==> src/rtl/mult_div_unit.sv <==
// Iterative MULT/MULTU/DIV/DIVU unit with architectural HI/LO for the MIPS core.
// Define MDU_DIV_EN to build the restoring divider; without it DIV/DIVU are no-ops.
module mult_div_unit #(
    parameter int WIDTH = 32
) (
    input  logic             clk,
    input  logic             rst,
    input  logic             start,
    input  logic [2:0]       op,
    input  logic [WIDTH-1:0] a,
    input  logic [WIDTH-1:0] b,
    output logic             busy,
    output logic             done,
    output logic             div_zero,
    output logic [WIDTH-1:0] hi,
    output logic [WIDTH-1:0] lo
);

    localparam int CW = $clog2(WIDTH);
    localparam logic [2:0] OP_MTHI = 3'b100;
    localparam logic [2:0] OP_MTLO = 3'b101;

    typedef enum logic [1:0] {IDLE, CALC, FIX} stateT;

    stateT              state, nextState;
    logic [CW-1:0]      iterCnt;
    logic [WIDTH-1:0]   opA, opB, hiReg, loReg;
    logic [2*WIDTH-1:0] acc, prodFix;
    logic [WIDTH:0]     mulSum;
    logic               negRes, doneReg, launch, iterOp;
    logic               signedOp, aNeg, bNeg, lastIter;

    assign signedOp = ~op[0];
    assign aNeg     = signedOp & a[WIDTH-1];
    assign bNeg     = signedOp & b[WIDTH-1];
    assign lastIter = (iterCnt == CW'(WIDTH-1));
`ifdef MDU_DIV_EN
    assign iterOp   = ~op[2];
`else
    assign iterOp   = (op[2:1] == 2'b00);
`endif

    always_ff @(posedge clk) begin
        if (rst) state <= IDLE;
        else     state <= nextState;
    end

    always_comb begin
        nextState = state;
        launch    = 1'b0;
        case (state)
            IDLE: if (start && iterOp) begin
                nextState = CALC;
                launch    = 1'b1;
            end
            CALC: if (lastIter) nextState = FIX;
            FIX:  nextState = IDLE;
            default: nextState = IDLE;
        endcase
    end

    // Shift-add: add the multiplicand into the upper half, then shift the whole product right.
    assign mulSum  = {1'b0, acc[2*WIDTH-1:WIDTH]} + {1'b0, (opB[0] ? opA : '0)};
    assign prodFix = negRes ? -acc : acc;

`ifdef MDU_DIV_EN
    logic [WIDTH-1:0] remReg, remFix, quoFix;
    logic [WIDTH:0]   remShift, remDiff;
    logic             negRem, divOp, bZero, divZeroReg;

    // Dividend bits enter the remainder from opA's MSB; quotient bits fill opA from the LSB.
    assign remShift = {remReg, opA[WIDTH-1]};
    assign remDiff  = remShift - {1'b0, opB};
    assign quoFix   = negRes ? -opA : opA;
    // A zero divisor leaves |a| in the remainder, so sign-fixing restores the original a.
    assign remFix   = negRem ? -remReg : remReg;
    assign div_zero = divZeroReg;
`else
    assign div_zero = 1'b0;
`endif

    always_ff @(posedge clk) begin
        if (rst) begin
            hiReg      <= '0;
            loReg      <= '0;
            doneReg    <= 1'b0;
            acc        <= '0;
            opA        <= '0;
            opB        <= '0;
            iterCnt    <= '0;
            negRes     <= 1'b0;
`ifdef MDU_DIV_EN
            remReg     <= '0;
            negRem     <= 1'b0;
            divOp      <= 1'b0;
            bZero      <= 1'b0;
            divZeroReg <= 1'b0;
`endif
        end else begin
            doneReg    <= 1'b0;
`ifdef MDU_DIV_EN
            divZeroReg <= 1'b0;
`endif
            case (state)
                IDLE: if (start) begin
                    if (launch) begin
                        opA     <= aNeg ? -a : a;
                        opB     <= bNeg ? -b : b;
                        negRes  <= aNeg ^ bNeg;
                        acc     <= '0;
                        iterCnt <= '0;
`ifdef MDU_DIV_EN
                        negRem  <= aNeg;
                        divOp   <= op[1];
                        bZero   <= (b == '0);
                        remReg  <= '0;
`endif
                    end else if (op == OP_MTHI) begin
                        hiReg   <= a;
                        doneReg <= 1'b1;
                    end else if (op == OP_MTLO) begin
                        loReg   <= a;
                        doneReg <= 1'b1;
                    end
                end
                CALC: begin
                    iterCnt <= iterCnt + 1'b1;
`ifdef MDU_DIV_EN
                    if (divOp) begin
                        if (!remDiff[WIDTH]) begin
                            remReg <= remDiff[WIDTH-1:0];
                            opA    <= {opA[WIDTH-2:0], 1'b1};
                        end else begin
                            remReg <= remShift[WIDTH-1:0];
                            opA    <= {opA[WIDTH-2:0], 1'b0};
                        end
                    end else
`endif
                    begin
                        acc <= {mulSum, acc[WIDTH-1:1]};
                        opB <= opB >> 1;
                    end
                end
                FIX: begin
                    doneReg <= 1'b1;
`ifdef MDU_DIV_EN
                    if (divOp) begin
                        hiReg      <= remFix;
                        loReg      <= bZero ? '1 : quoFix;
                        divZeroReg <= bZero;
                    end else
`endif
                    begin
                        hiReg <= prodFix[2*WIDTH-1:WIDTH];
                        loReg <= prodFix[WIDTH-1:0];
                    end
                end
                default: ;
            endcase
        end
    end

    assign busy = (state != IDLE);
    assign done = doneReg;
    assign hi   = hiReg;
    assign lo   = loReg;

endmodule

==> config.mk <==
export PLATFORM = ihp-sg13g2
export DESIGN_NAME = mult_div_unit
export DESIGN_NICKNAME = d
export VERILOG_FILES = /design/src/rtl/mult_div_unit.sv
export SDC_FILE = /design/constraint.sdc
export NUM_CORES = 1
export LEC_CHECK = 0
export BUFFER_PORTS_ARGS = -buffer_cell sg13g2_buf_2
export CORE_MARGIN = 24
export CORE_UTILIZATION = 45
export CTS_CLUSTER_DIAMETER = 50
export DETAILED_ROUTE_END_ITERATION = 8
export PLACE_DENSITY = 0.74
export SETUP_SLACK_MARGIN = 0.02
export SYNTH_ARGS = -nofsm -noshare
export SYNTH_HDL_FRONTEND = slang
export SYNTH_SLANG_ARGS = --single-unit
==> constraint.sdc <==
create_clock -name clk -period 2.9 [get_ports clk]
set_clock_uncertainty 0.05 [all_clocks]
set_input_delay 0.58 -clock clk [delete_from_list [all_inputs] [get_ports clk]]
set_output_delay 0.58 -clock clk [all_outputs]
set_load 0.05 [all_outputs]
; Yosys cells after proc, flatten, opt, wreduce, memory -nomap -nowiden
; Cells that the tools add are included.
[word_totals]
regBits = 201
latch_bits = 0
ram_bits = 0
mem_bits_ro = 0
output_inout_bits = 67
word_cells = 74
mem_count = 0
[op_classes]
n_addsub = 5
mul = 0
div = 0
magnitude_cmp = 0
n_eq_ne = 13
shift = 0
mux = 32
n_bitwise = 4
n_reduce_logical = 11
[ops]
columns = cell, n
row1 = $mux W32, 12
row2 = $mux W64, 3
row3 = $pmux W32 S2, 3
row4 = $pmux W64 S2, 1
row5 = $neg A32 Y32, 2
row6 = $neg A64 Y64, 1
row7 = $add A32 B32 Y33, 1
row8 = $ne A2 B2 Y1 const B, 8
row9 = $mux W5, 2
row10 = $pmux W5 S2, 1
row11 = $eq A3 B3 Y1 const B, 2
row12 = $mux W1, 6
row13 = $reduce_and A3 Y1, 2
row14 = $reduce_bool A2 Y1, 3
row15 = $add A5 B1 Y5 const B, 1
row16 = $eq A5 B5 Y1 const B, 1
row17 = $reduce_and A5 Y1, 1
row18 = $logic_not A2 Y1, 2
row19 = $mux W2, 2
row20 = $pmux W2 S2, 1
row21 = $reduce_and A4 Y1, 1
row22 = $and A1 B1 Y1, 2
row23 = $eq A2 B1 Y1 const B, 1
row24 = $eq A2 B2 Y1 const B, 1
row25 = 5 further kinds, 5

; Longest topological paths before layout
; Gate-level depths: netlist of the first run.
[depth]
ltp_word = 7
depth_mapped = 18

; Least setup slack after synthesis of the first run
; Ideal clock, no wire load.
[synth_path]
path_kind = input to register
start = input a[0]
end = register opA[28]
t_arrival_ps = 2408
t_required_ps = 2720
slack_ps = 313
stages = 16
n_path_buf = 4
cell_sequence = buf_4 > or4_1 > buf_1 > or4_1 > buf_1 > nor4_2 > nand4_1 > nor4_2 > and4_1 > nand2b_1 > buf_2 > nand2b_1 > o21ai_1 > xnor2_1 > nor2_1 > nor3_1
[synth_between]
elab_chain_cells = 2
[synth_lines]
columns = element, line
row1 = "start, declared", 10  ; input logic [WIDTH-1:0] a,
row2 = $neg A32 Y32, 107  ; opA <= aNeg ? -a : a;
row3 = $mux W32, 107
row4 = "end signal, assigned", 107
row5 = "end, declared", 27  ; logic [WIDTH-1:0] opA, opB, hiReg, loReg;
; Every way passes these cells.
; A chain may end at the register's enable or synchronous reset.

; Worst setup path after layout of the first run
[layout_path]
start = input a[3]
end = register opA[30]
; Same word-level chain as after synthesis.

==> metrics.md, run 1 <==
| Metric | Value |
|---|---|
| Delay-heaviest family, CP | `simple AND/OR/NAND/NOR gates` |
| Gr ovfl total | `0` |
| Clock sink total | `201` |
| CP startpoint kind | `primary input` |
| Avg Cell Area, Syn | `13.1 um^2` |
| Drt initial violations | `1,116` |
| WP buf/inv | `1` |
| Nets | `2,378` |
| Slowest cell delay on critical path | `0.27 ns` |
| R2R Path End | `hi[30]` |
| Nature of the critical path endpoint | `flop` |
| Pin count of the biggest net entering global routing | `9` |
| RSZ-0062 raised after global routing | `no` |
| Clock tree root buffer cell | `buf_8` |
| Max-cap violations | `0` |
| Synth cell types | `35` |
| Die area | `0.0844 mm^2` |
| Multi-input logic area | `0.0139 mm^2` |
| RR Startpoint | `acc[1]` |
| # H-tree levels | `3` |
| Total clock buffers created by CTS | `44` |
| Hold path endpoint | `hi[21]` |
| Yosys reg bits | `201` |
| Slew HR | `79.8%` |
| Fmax achieved | `375 MHz` |
| Cells after Synth | `2,017` |
| Drt wl/cell | `26.6 um` |
| Cts hold-fix bufs | `0` |
| P per Cell Area | `275 mW/mm^2` |
| Final Cycle Share | `92.0%` |
| Top cells by area, synth | `dfrbpq_1 (37%), a21oi_1 (7.0%), nand2_1 (6.7%)` |
| Seq. cell area | `0.00985 mm^2` |
| Worst Path Arrival | `2.79 ns` |
| Clock Path Buffers | `3` |
| Main synth FF type | `dfrbpq_1` |
| Final hold vios | `0` |
| Share of post-route cells with drive strength above 1 | `9.65%` |
| Initial Util | `45.9%` |
| # diodes | `0` |
| Pre-Repair DR Iteration Count | `5` |
| Sequential share of the synthesized area | `37.2%` |
| Fill cell count | `3,297` |
| Die Ht | `291 um` |
| P_leak | `1840 nW` |
| Fin worst setup slack | `0.233 ns` |
| Core area | `0.0577 mm^2` |
| Final setup vio count | `0` |
| Mapped Area | `0.0265 mm^2` |
| CP Max Fanout | `6` |
| Worst slack, placed | `-0.0188 ns` |
| Die W | `291 um` |
| Slowest library cell on the worst path | `or4_1` |
| PortBufs | `135` |
| Crit path time final | `2.67 ns` |
| Vias in the first global route | `13,878` |
| Synth top area share | `37.2%` |
| Cts repair resizes | `0` |
| Min-delay src | `hi[21]` |
| Via Count | `14,343` |
| Yosys top cell by area | `dfrbpq_1` |
| Residual DRC count | `0` |
| CTS clock-pin slew for the worst setup and hold paths | `0.03 ns` |
| Crit-path cells | `buf_2 > or4_1 > or4_1 > nor4_2 > nand4_1 > nor4_2 > and4_1 > nand2b_1 > nor3_1 > nor2_1 > xor2_1 > nor2_1 > nor3_1` |
| Antenna violations before repair | `0` |
| Via-per-instance ratio | `6.15` |
| CTS tree | `built` |
| Setup TNS | `0 ns` |
| Most numerous cell in the Yosys netlist | `nand2_1` |
| Most frequent cells after synthesis | `nand2_1 (243), nor2_1 (241), buf_1 (232)` |
| Worst reg2reg setup slack | `0.25 ns` |
| Core Util, Final | `53.4%` |
| Hold Path Depth | `2` |
| Tap cells | `0` |
| Max-fanout violation count | `0` |
| GP Congestion | `0.522` |
| Final wirelength | `62.0 mm` |
| Critical path class | `in2reg` |
| Gr usage total | `9.43%` |
| Area Growth Syn to Fin | `16.4%` |
| CP required | `3.02 ns` |
| Levels on crit path | `13` |
| I/O pin total | `137` |
| DP HPWL | `50.1 mm` |
| Worst min-delay path category | `reg2reg` |
| Slew Viols, Final | `0` |
| Worst VDD drop | `0.00586 V` |
| Reg2reg path depth | `14` |
| Worst skew pair latency | `0.31 ns` |
| First-pass GRT wire length | `95.0 mm` |
| YS warnings | `1` |
| ANT nets after route | `0` |
| Worst-margin pin slew | `0.506 ns` |
| Rows | `63` |
| Status | `finished clean` |
worst register-to-register path, stage delays in order, from the launching register on:
cell and delay [ns]:
dfrbpq_1 0.21, or4_1 0.28, nor4_2 0.22, nand4_1 0.13, buf_2 0.12, nor4_2 0.24, nand4_1 0.15, buf_2 0.13
or4_1 0.24, or4_1 0.22, o21ai_1 0.13, xnor2_1 0.09, o21ai_1 0.14, nand2_1 0.10, a21oi_1 0.08
cell usage in the layout (no fill, tap or decap), types with 23 or more instances in the layout:
master,instances
o21ai_1,136
nor3_1,80
and2_1,23
inv_1,114
buf_1,166
a21oi_1,204
a221oi_1,52
tiehi,201
xor2_1,83
or2_1,29
nand3_1,28
nand2_1,243
a22oi_1,82
xnor2_1,92
buf_2,149
buf_16,43
nor2_1,241
dfrbpq_1,201
nand2b_1,25
metal layers:
| layer | wire length (um) | global-route usage (%) |
|---|---|---|
| Metal5 | 9 | 0 |
| Metal4 | 3830 | 0.405 |
| Metal2 | 31500 | 23.6 |
| Metal3 | 26700 | 14.7 |
worst max-delay path by stage:
| stage | endpoint | start | slack, ns |
|---|---|---|---|
| 2_1_floorplan | opA[28] | a[0] | 0.31 |
| 3_3_place_gp | opA[30] | a[3] | -0.02 |
| 3_5_place_dp | opA[30] | a[3] | -0.02 |
| 4_1_cts | hi[30] | acc[1] | 0.16 |
| 5_1_grt | hi[30] | acc[1] | 0.04 |
| 6_report | opA[30] | a[3] | 0.23 |
where the power goes:
part	switching [mW]	internal [mW]
clock network	1.07	2.57
registers	0.0896	3.94
logic	0.544	0.263
total	1.70	6.77
kinds of logic (layout without fill, tap and decap cells):
kind of cell	Yosys count	after routing	synth area share [%]
other cells	2	202	0.0548
buf+inv	382	497	10.3
simple gates	760	760	23.9
compound gates	496	496	18.9
flops	201	201	37.2
mux	1	1	0.0686
xor+xnor	175	175	9.60
area by class of cell:
class / instances / area share [%]
Multi-Input combinational cell: 1432 / 45.1
Sequential cell: 201 / 32.0
Timing Repair Buffer: 317 / 8.42
Clock buffer: 59 / 7.56
Tie cell: 202 / 4.76
Inverter: 110 / 1.94
Clock inverter: 11 / 0.306
state kept, by name, indices dropped and copies added (netlist names):
signal / count
iterCnt: 5
negRes: 1
opB: 32
acc: 64
hi: 32
state: 2
opA: 32
done: 1
lo: 32
what timing repair did:
action	4_1_cts	5_1_grt
endpoints found under the hold margin	0	0
endpoints found under the setup margin	0	7
setup buffers	0	3
metrics by stage:
step	instance area, um^2	hold WS, ns	total power [mW]	cells
6_report	30800	0.246	8.47	2332
5_1_grt	30800	0.263	8.71	2332
4_1_cts	30800	0.243	8.47	2329
3_5_place_dp	28400	0.231	4.84	2259
3_3_place_gp	28400	0.227	4.82	2259
2_1_floorplan	27900	0.213	4.59	2217
Power figures use the tool's default switching activity.
==> run 2, diff against run 1 <==
- CORE_MARGIN: 24 -> unset
- MAX_ROUTING_LAYER: unset -> Metal4
- SETUP_SLACK_MARGIN: 0.02 -> 0.4
==> run 2 against run 1 <==
Against the previous run: critical path depth increased by 14; power decreased by 0.38%; worst hold slack improved by 0.0025 ns; final cell count increased by 4.2%; utilization increased by 1.7 points; die area decreased by 8.7%; first-iteration DRC count decreased by 3.2%; clock-buffer cell count decreased by 4; sequential share of layout area decreased by 0.91 points; combinational power increased by 2.6%; highest routed layer is now Metal4.
==> metrics.md, run 2 (synthesis gave the netlist of run 1 again) <==
| Metric | Value |
|---|---|
| Die Ht | `278 um (-4.5%)` |
| Clock Path Buffers | `3 (unchanged)` |
| # H-tree levels | `3 (unchanged)` |
| Worst slack, placed | `0.00131 ns (+0.0201 ns)` |
| Commonest non-fill, non-tap cell in the layout | `buf_1` |
| P_leak | `1780 nW (-2.8%)` |
| Worst VDD drop | `0.00597 V (+2.0%)` |
| Fill cell count | `3,231 (-2.0%)` |
| Final hold vios | `0 (unchanged)` |
| Worst-margin pin slew | `0.553 ns (+0.0472 ns)` |
| Via-per-instance ratio | `6.15 (about the same)` |
| CTS tree | `built` |
| Placed Cells | `2,265 (+0.27%)` |
| Clock tree root buffer cell | `buf_8` |
| CTS clock-pin slew for the worst setup and hold paths | `0.03 ns (about the same)` |
| Max-cap violations | `0 (unchanged)` |
| Initial Util | `45.9% (+0.091 points)` |
| Slowest library cell on the worst path | `or4_1` |
| Reg with most FFs | `acc` |
| Final setup vio count | `0 (unchanged)` |
| Rows | `63 (unchanged)` |
| Fmax achieved | `384 MHz (+2.4%)` |
| Seq. cell area | `0.00986 mm^2 (about the same)` |
| ANT nets after route | `0 (unchanged)` |
| Antenna violations before repair | `0 (unchanged)` |
| Core area | `0.0576 mm^2 (-0.20%)` |
| Residual DRC count | `0 (unchanged)` |
| Setup TNS | `0 ns (unchanged)` |
| Delay-heaviest family, CP | `buffers and inverters` |
| Pin count of the biggest net entering global routing | `9 (unchanged)` |
| Critical path class | `reg2reg` |
| Die area | `0.0770 mm^2 (-8.7%)` |
| First-pass GRT wire length | `95.1 mm (about the same)` |
| Slowest cell delay on critical path | `0.26 ns (about the same)` |
| Slew Viols, Final | `0 (unchanged)` |
| Slew HR | `78.0% (-1.9 points)` |
| WP buf/inv | `19 (+18)` |
| Die W | `278 um (-4.5%)` |
| Share of post-route cells with drive strength above 1 | `10.6% (+0.97 points)` |
| CP Max Fanout | `5 (-1)` |
| Gr ovfl total | `0 (unchanged)` |
| Cell area after placement | `0.0284 mm^2 (+0.19%)` |
| Core Util, Final | `55.1% (+1.7 points)` |
| Clock sink total | `201 (unchanged)` |
| Final Cycle Share | `89.8% (-2.2 points)` |
| Pre-Repair DR Iteration Count | `5 (unchanged)` |
| DP HPWL | `49.0 mm (-2.3%)` |
| Total clock buffers created by CTS | `44 (unchanged)` |
| Drt wl/cell | `26.2 um (-1.6%)` |
| Critical Path Most Common Cell | `buf_1` |
| Area Growth Syn to Fin | `19.9%` |
| Drt initial violations | `1,080 (-3.2%)` |
| GP Congestion | `0.662 (+27%)` |
| Nature of the critical path endpoint | `flop` |
| Crit path time final | `2.60 ns (-0.0628 ns)` |
| Gr usage total | `14.3% (+4.9 points)` |
| Worst skew pair latency | `0.31 ns (about the same)` |
| CP required | `3.02 ns (about the same)` |
| CP startpoint kind | `flop` |
| Tap cells | `0 (unchanged)` |
| RSZ-0062 raised after global routing | `yes` |
| Status | `finished clean` |
| Via Count | `14,936 (+4.1%)` |
| Nets | `2,474 (+4.0%)` |
| Max reg flops | `64 (unchanged)` |
| Final hold slack | `0.248 ns (+0.00250 ns)` |
| Power after layout | `8.44 mW (-0.38%)` |
| Worst Path Arrival | `2.73 ns (-0.06 ns)` |
| Worst min-delay path category | `reg2reg` |
| Finished Layout Cells | `2,430 (+4.2%)` |
| Fin worst setup slack | `0.295 ns (+0.0628 ns)` |
| Vias in the first global route | `14,135 (+1.9%)` |
| PortBufs | `135 (unchanged)` |
| # diodes | `0 (unchanged)` |
| Fin area | `0.0317 mm^2 (+3.0%)` |
| Max-fanout violation count | `0 (unchanged)` |
| Most frequent cells in the layout | `buf_1 (257), nand2_1 (241), nor2_1 (238)` |
| Final wirelength | `63.5 mm (+2.5%)` |
| P per Cell Area | `266 mW/mm^2 (-3.3%)` |
| Multi-input logic area | `0.0140 mm^2 (+0.95%)` |
| I/O pin total | `137 (unchanged)` |
==> run 2: cell types whose count changed in the layout (fill, tap and decap cells not counted), sizes merged <==
cell  previous run  this run
inv            121       127
buf            376       468
==> run 2: layer usage <==
layer / routed length [um] / vias to the layer above / track usage [%]
Metal1: - / 7439 / -
Metal2: 31500 / 6807 / 25.9
Metal3: 26900 / 690 / 16.0
Metal4: 5150 / 0 / 0.526
Metal5: 0 / - / -
==> run 2: path summary, 6_finish.rpt <==
kind / startpoint / end / slack, ns / cells past startpoint
worst max-delay path: acc[1] / lo[7] / 0.30 / 27
worst min-delay path: lo[3] / lo[3] / 0.25 / 2
worst max register to register: acc[1] / lo[7] / 0.30 / 27
worst min register to register: lo[3] / lo[3] / 0.25 / 2
==> run 2: report_power, final <==
part	internal [mW]	total (mW)	switching [mW]
clock	2.50	3.59	1.08
combinational	0.276	0.828	0.551
sequential	3.94	4.03	0.0901
==> run 2: area by class of cell <==
class,instances,area share [%]
inverters,110,1.89
clock buffers,55,7.10
multi-input cells,1432,44.1
repair buffers,413,10.8
flip-flops and latches,201,31.0
tie cells,202,4.62
clock inverters,17,0.417
==> run 2: repair_timing <==
item / in CTS / in global routing
pin swaps: 4 / 62
gates cloned: 0 / 0
setup buffers: 5 / 88
hold buffers: 0 / 0
endpoints found under the setup margin: 23 / 42
gates resized for setup: 2 / 42
==> run 2: worst reg2reg max path, delay by kind of cell, from the launching register on <==
family          cells  stage delay [ns]
buf+inv            19             1.32
simple gates        5             0.61
compound gates      2             0.21
flops               1             0.20
xor+xnor            1             0.07
==> run 3, diff against run 2 <==
- RECOVER_POWER: unset -> 100
==> run 3 against run 2 <==
Against the previous run: sequential share of layout area grew 0.27 points; register-to-register slack lost 0.03 ns; clock-buffer cell count unchanged; flip-flop and latch count unchanged; utilization is 0.49 points lower; clock power hardly changed; worst setup slack got worse by 0.038 ns; critical path depth down 14; non-clock buffer count unchanged; global-route usage unchanged; sequential power barely moved; routed wire length is essentially flat; critical path type is now in2reg; highest routed layer unchanged.
==> metrics.md, run 3 (synthesis gave the netlist of run 1 again) <==
| Metric | Value |
|---|---|
| Reg with most FFs | `acc` |
| Gr usage total | `14.3% (unchanged)` |
| Clock power frac | `42.6% (about the same)` |
| Status | `finished clean` |
| Die W | `278 um (unchanged)` |
| Via-per-instance ratio | `6.18 (+0.52%)` |
| Clock sink total | `201 (unchanged)` |
| CP Max Fanout | `3 (-2)` |
| P_leak | `1790 nW (about the same)` |
| Critical path class | `in2reg` |
| Drt wl/cell | `26.2 um (about the same)` |
| Initial Util | `45.9% (unchanged)` |
| ANT nets after route | `0 (unchanged)` |
| RSZ-0062 raised after global routing | `yes` |
| Most frequent cells in the layout | `buf_1 (335), nand2_1 (243), nor2_1 (241)` |
| Worst Path Arrival | `2.76 ns (+0.03 ns)` |
| Clock tree root buffer cell | `buf_8` |
| CP startpoint kind | `primary input` |
| Share of post-route cells with drive strength above 1 | `6.79% (-3.8 points)` |
| Final setup vio count | `0 (unchanged)` |
| Crit path time final | `2.64 ns (+0.0375 ns)` |
| Pin count of the biggest net entering global routing | `9 (unchanged)` |
| First-pass GRT wire length | `95.1 mm (unchanged)` |
| Max reg flops | `64 (unchanged)` |
| Nets | `2,474 (unchanged)` |
| Clock Path Buffers | `3 (unchanged)` |
| Sw Share | `20.5% (+0.053 points)` |
| PortBufs | `135 (unchanged)` |
| CP required | `3.02 ns (about the same)` |
| Fmax achieved | `378 MHz (-1.4%)` |
| CTS clock-pin slew for the worst setup and hold paths | `0.02 ns (about the same)` |
| Die Ht | `278 um (unchanged)` |
| Delay-heaviest family, CP | `simple AND/OR/NAND/NOR gates` |
| Crit-path cells | `buf_1 > or4_1 > or4_1 > nor4_1 > nand4_1 > nor4_2 > buf_1 > nand3_1 > or3_1 > o21ai_1 > xnor2_1 > nor2_1 > nor3_1` |
| Worst min-delay path category | `reg2reg` |
| Gr ovfl total | `0 (unchanged)` |
| Logic pwr share | `9.7% (about the same)` |
| Via Count | `15,013 (+0.52%)` |
| Power after layout | `8.43 mW (-0.11%)` |
| CTS tree | `built` |
| Pint | `6.70 mW (-0.18%)` |
| Antenna violations before repair | `0 (unchanged)` |
| GP Congestion | `0.662 (unchanged)` |
| Slowest library cell on the worst path | `or4_1` |
| Setup TNS | `0 ns (unchanged)` |
| Final hold vios | `0 (unchanged)` |
| Slew HR | `77.1% (-0.86 points)` |
| Tap cells | `0 (unchanged)` |
| Worst VDD drop | `0.00593 V (-0.72%)` |
| Drt initial violations | `1,154 (+6.9%)` |
| Pre-Repair DR Iteration Count | `5 (unchanged)` |
| Nature of the critical path endpoint | `flop` |
| DP HPWL | `49.0 mm (unchanged)` |
| Residual DRC count | `0 (unchanged)` |
| Slew Viols, Final | `0 (unchanged)` |
| Die area | `0.0770 mm^2 (unchanged)` |
| WP buf/inv | `2 (-17)` |
| Psw | `1.73 mW (+0.15%)` |
| Vias in the first global route | `14,135 (unchanged)` |
| # diodes | `0 (unchanged)` |
| Max-cap violations | `0 (unchanged)` |
| Final Cycle Share | `91.1% (+1.3 points)` |
| Worst skew pair latency | `0.31 ns (about the same)` |
| Commonest non-fill, non-tap cell in the layout | `buf_1` |
| Worst-margin pin slew | `0.574 ns (+0.0215 ns)` |
| Final wirelength | `63.6 mm (about the same)` |
| Cts hold-fix bufs | `0 (unchanged)` |
| Slowest cell delay on critical path | `0.29 ns (+0.03 ns)` |
| Total clock buffers created by CTS | `44 (unchanged)` |
| Max-fanout violation count | `0 (unchanged)` |
| Area Growth Syn to Fin | `18.9%` |
| Reg power frac | `47.7% (about the same)` |
| P per Cell Area | `268 mW/mm^2 (+0.79%)` |
| Core area | `0.0576 mm^2 (unchanged)` |
| I/O pin total | `137 (unchanged)` |
| # H-tree levels | `3 (unchanged)` |
| Rows | `63 (unchanged)` |
## run 3: worst paths after layout
check | startpoint | to | slack (ns) | depth (start not counted)
setup / recovery | a[3] | opA[21] | 0.26 | 13
setup reg to reg | acc[1] | hi[18] | 0.27 | 16
hold / removal | lo[2] | lo[2] | 0.25 | 2
hold reg to reg | lo[2] | lo[2] | 0.25 | 2
## run 3: routing by layer
| layer | global-route usage, % | vias up | share of wire (%) | routed length (um) |
|---|---|---|---|---|
| Metal5 | - | - | 0 | 0 |
| Metal4 | 0.526 | 0 | 7.9 | 5010 |
| Metal3 | 16.0 | 704 | 42 | 27000 |
| Metal2 | 25.9 | 6872 | 50 | 31600 |
| Metal1 | - | 7437 | - | - |
## run 3: layout make-up
cell class	instances	area [um^2]
clock buffers	55	2260
clock inverters	17	132
fillers	3295	26200
inverters	110	599
multi-input cells	1432	13900
flip-flops and latches	201	9850
tie cells	202	1470
repair buffers	413	3220
## run 3: metrics by stage
step / utilization [%] / setup slack [ns] / instance area [um^2] / hold slack, ns / std cells
after floorplan: - / 0.340 / 28000 / 0.213 / 2217
after global placement: 49.3 / 0.0711 / 28400 / 0.230 / 2265
after detailed placement: 49.3 / 0.00131 / 28400 / 0.241 / 2265
after CTS: 53.5 / 0.399 / 30900 / 0.248 / 2342
after global routing: 54.6 / 0.114 / 31500 / 0.264 / 2430
final: 54.6 / 0.258 / 31500 / 0.247 / 2430
## run 3: tightest hold or removal path: cells and delay by family, from the launching register on
kind | cells | cell delay [ns]
flip-flops | 1 | 0.17
AND/OR/NAND/NOR | 1 | 0.03
AO/OA/AOI/OAI | 1 | 0.05
## run 3: what timing repair did
item | CTS | global route
endpoints found under the setup margin | 23 | 42
setup buffers | 5 | 88
gates resized for setup | 2 | 42
pin swaps | 4 | 62
cloned | 0 | 0
## run 3: power by group through the flow
| stage | sequential [mW] | clock (mW) | combinational, mW |
|---|---|---|---|
| after floorplan | 4.02 | 0 | 0.575 |
| after global placement | 4.05 | 0 | 0.764 |
| after detailed placement | 4.05 | 0 | 0.779 |
| after CTS | 4.02 | 3.59 | 0.786 |
| after global routing | 4.04 | 3.72 | 0.901 |
| final | 4.03 | 3.59 | 0.815 |
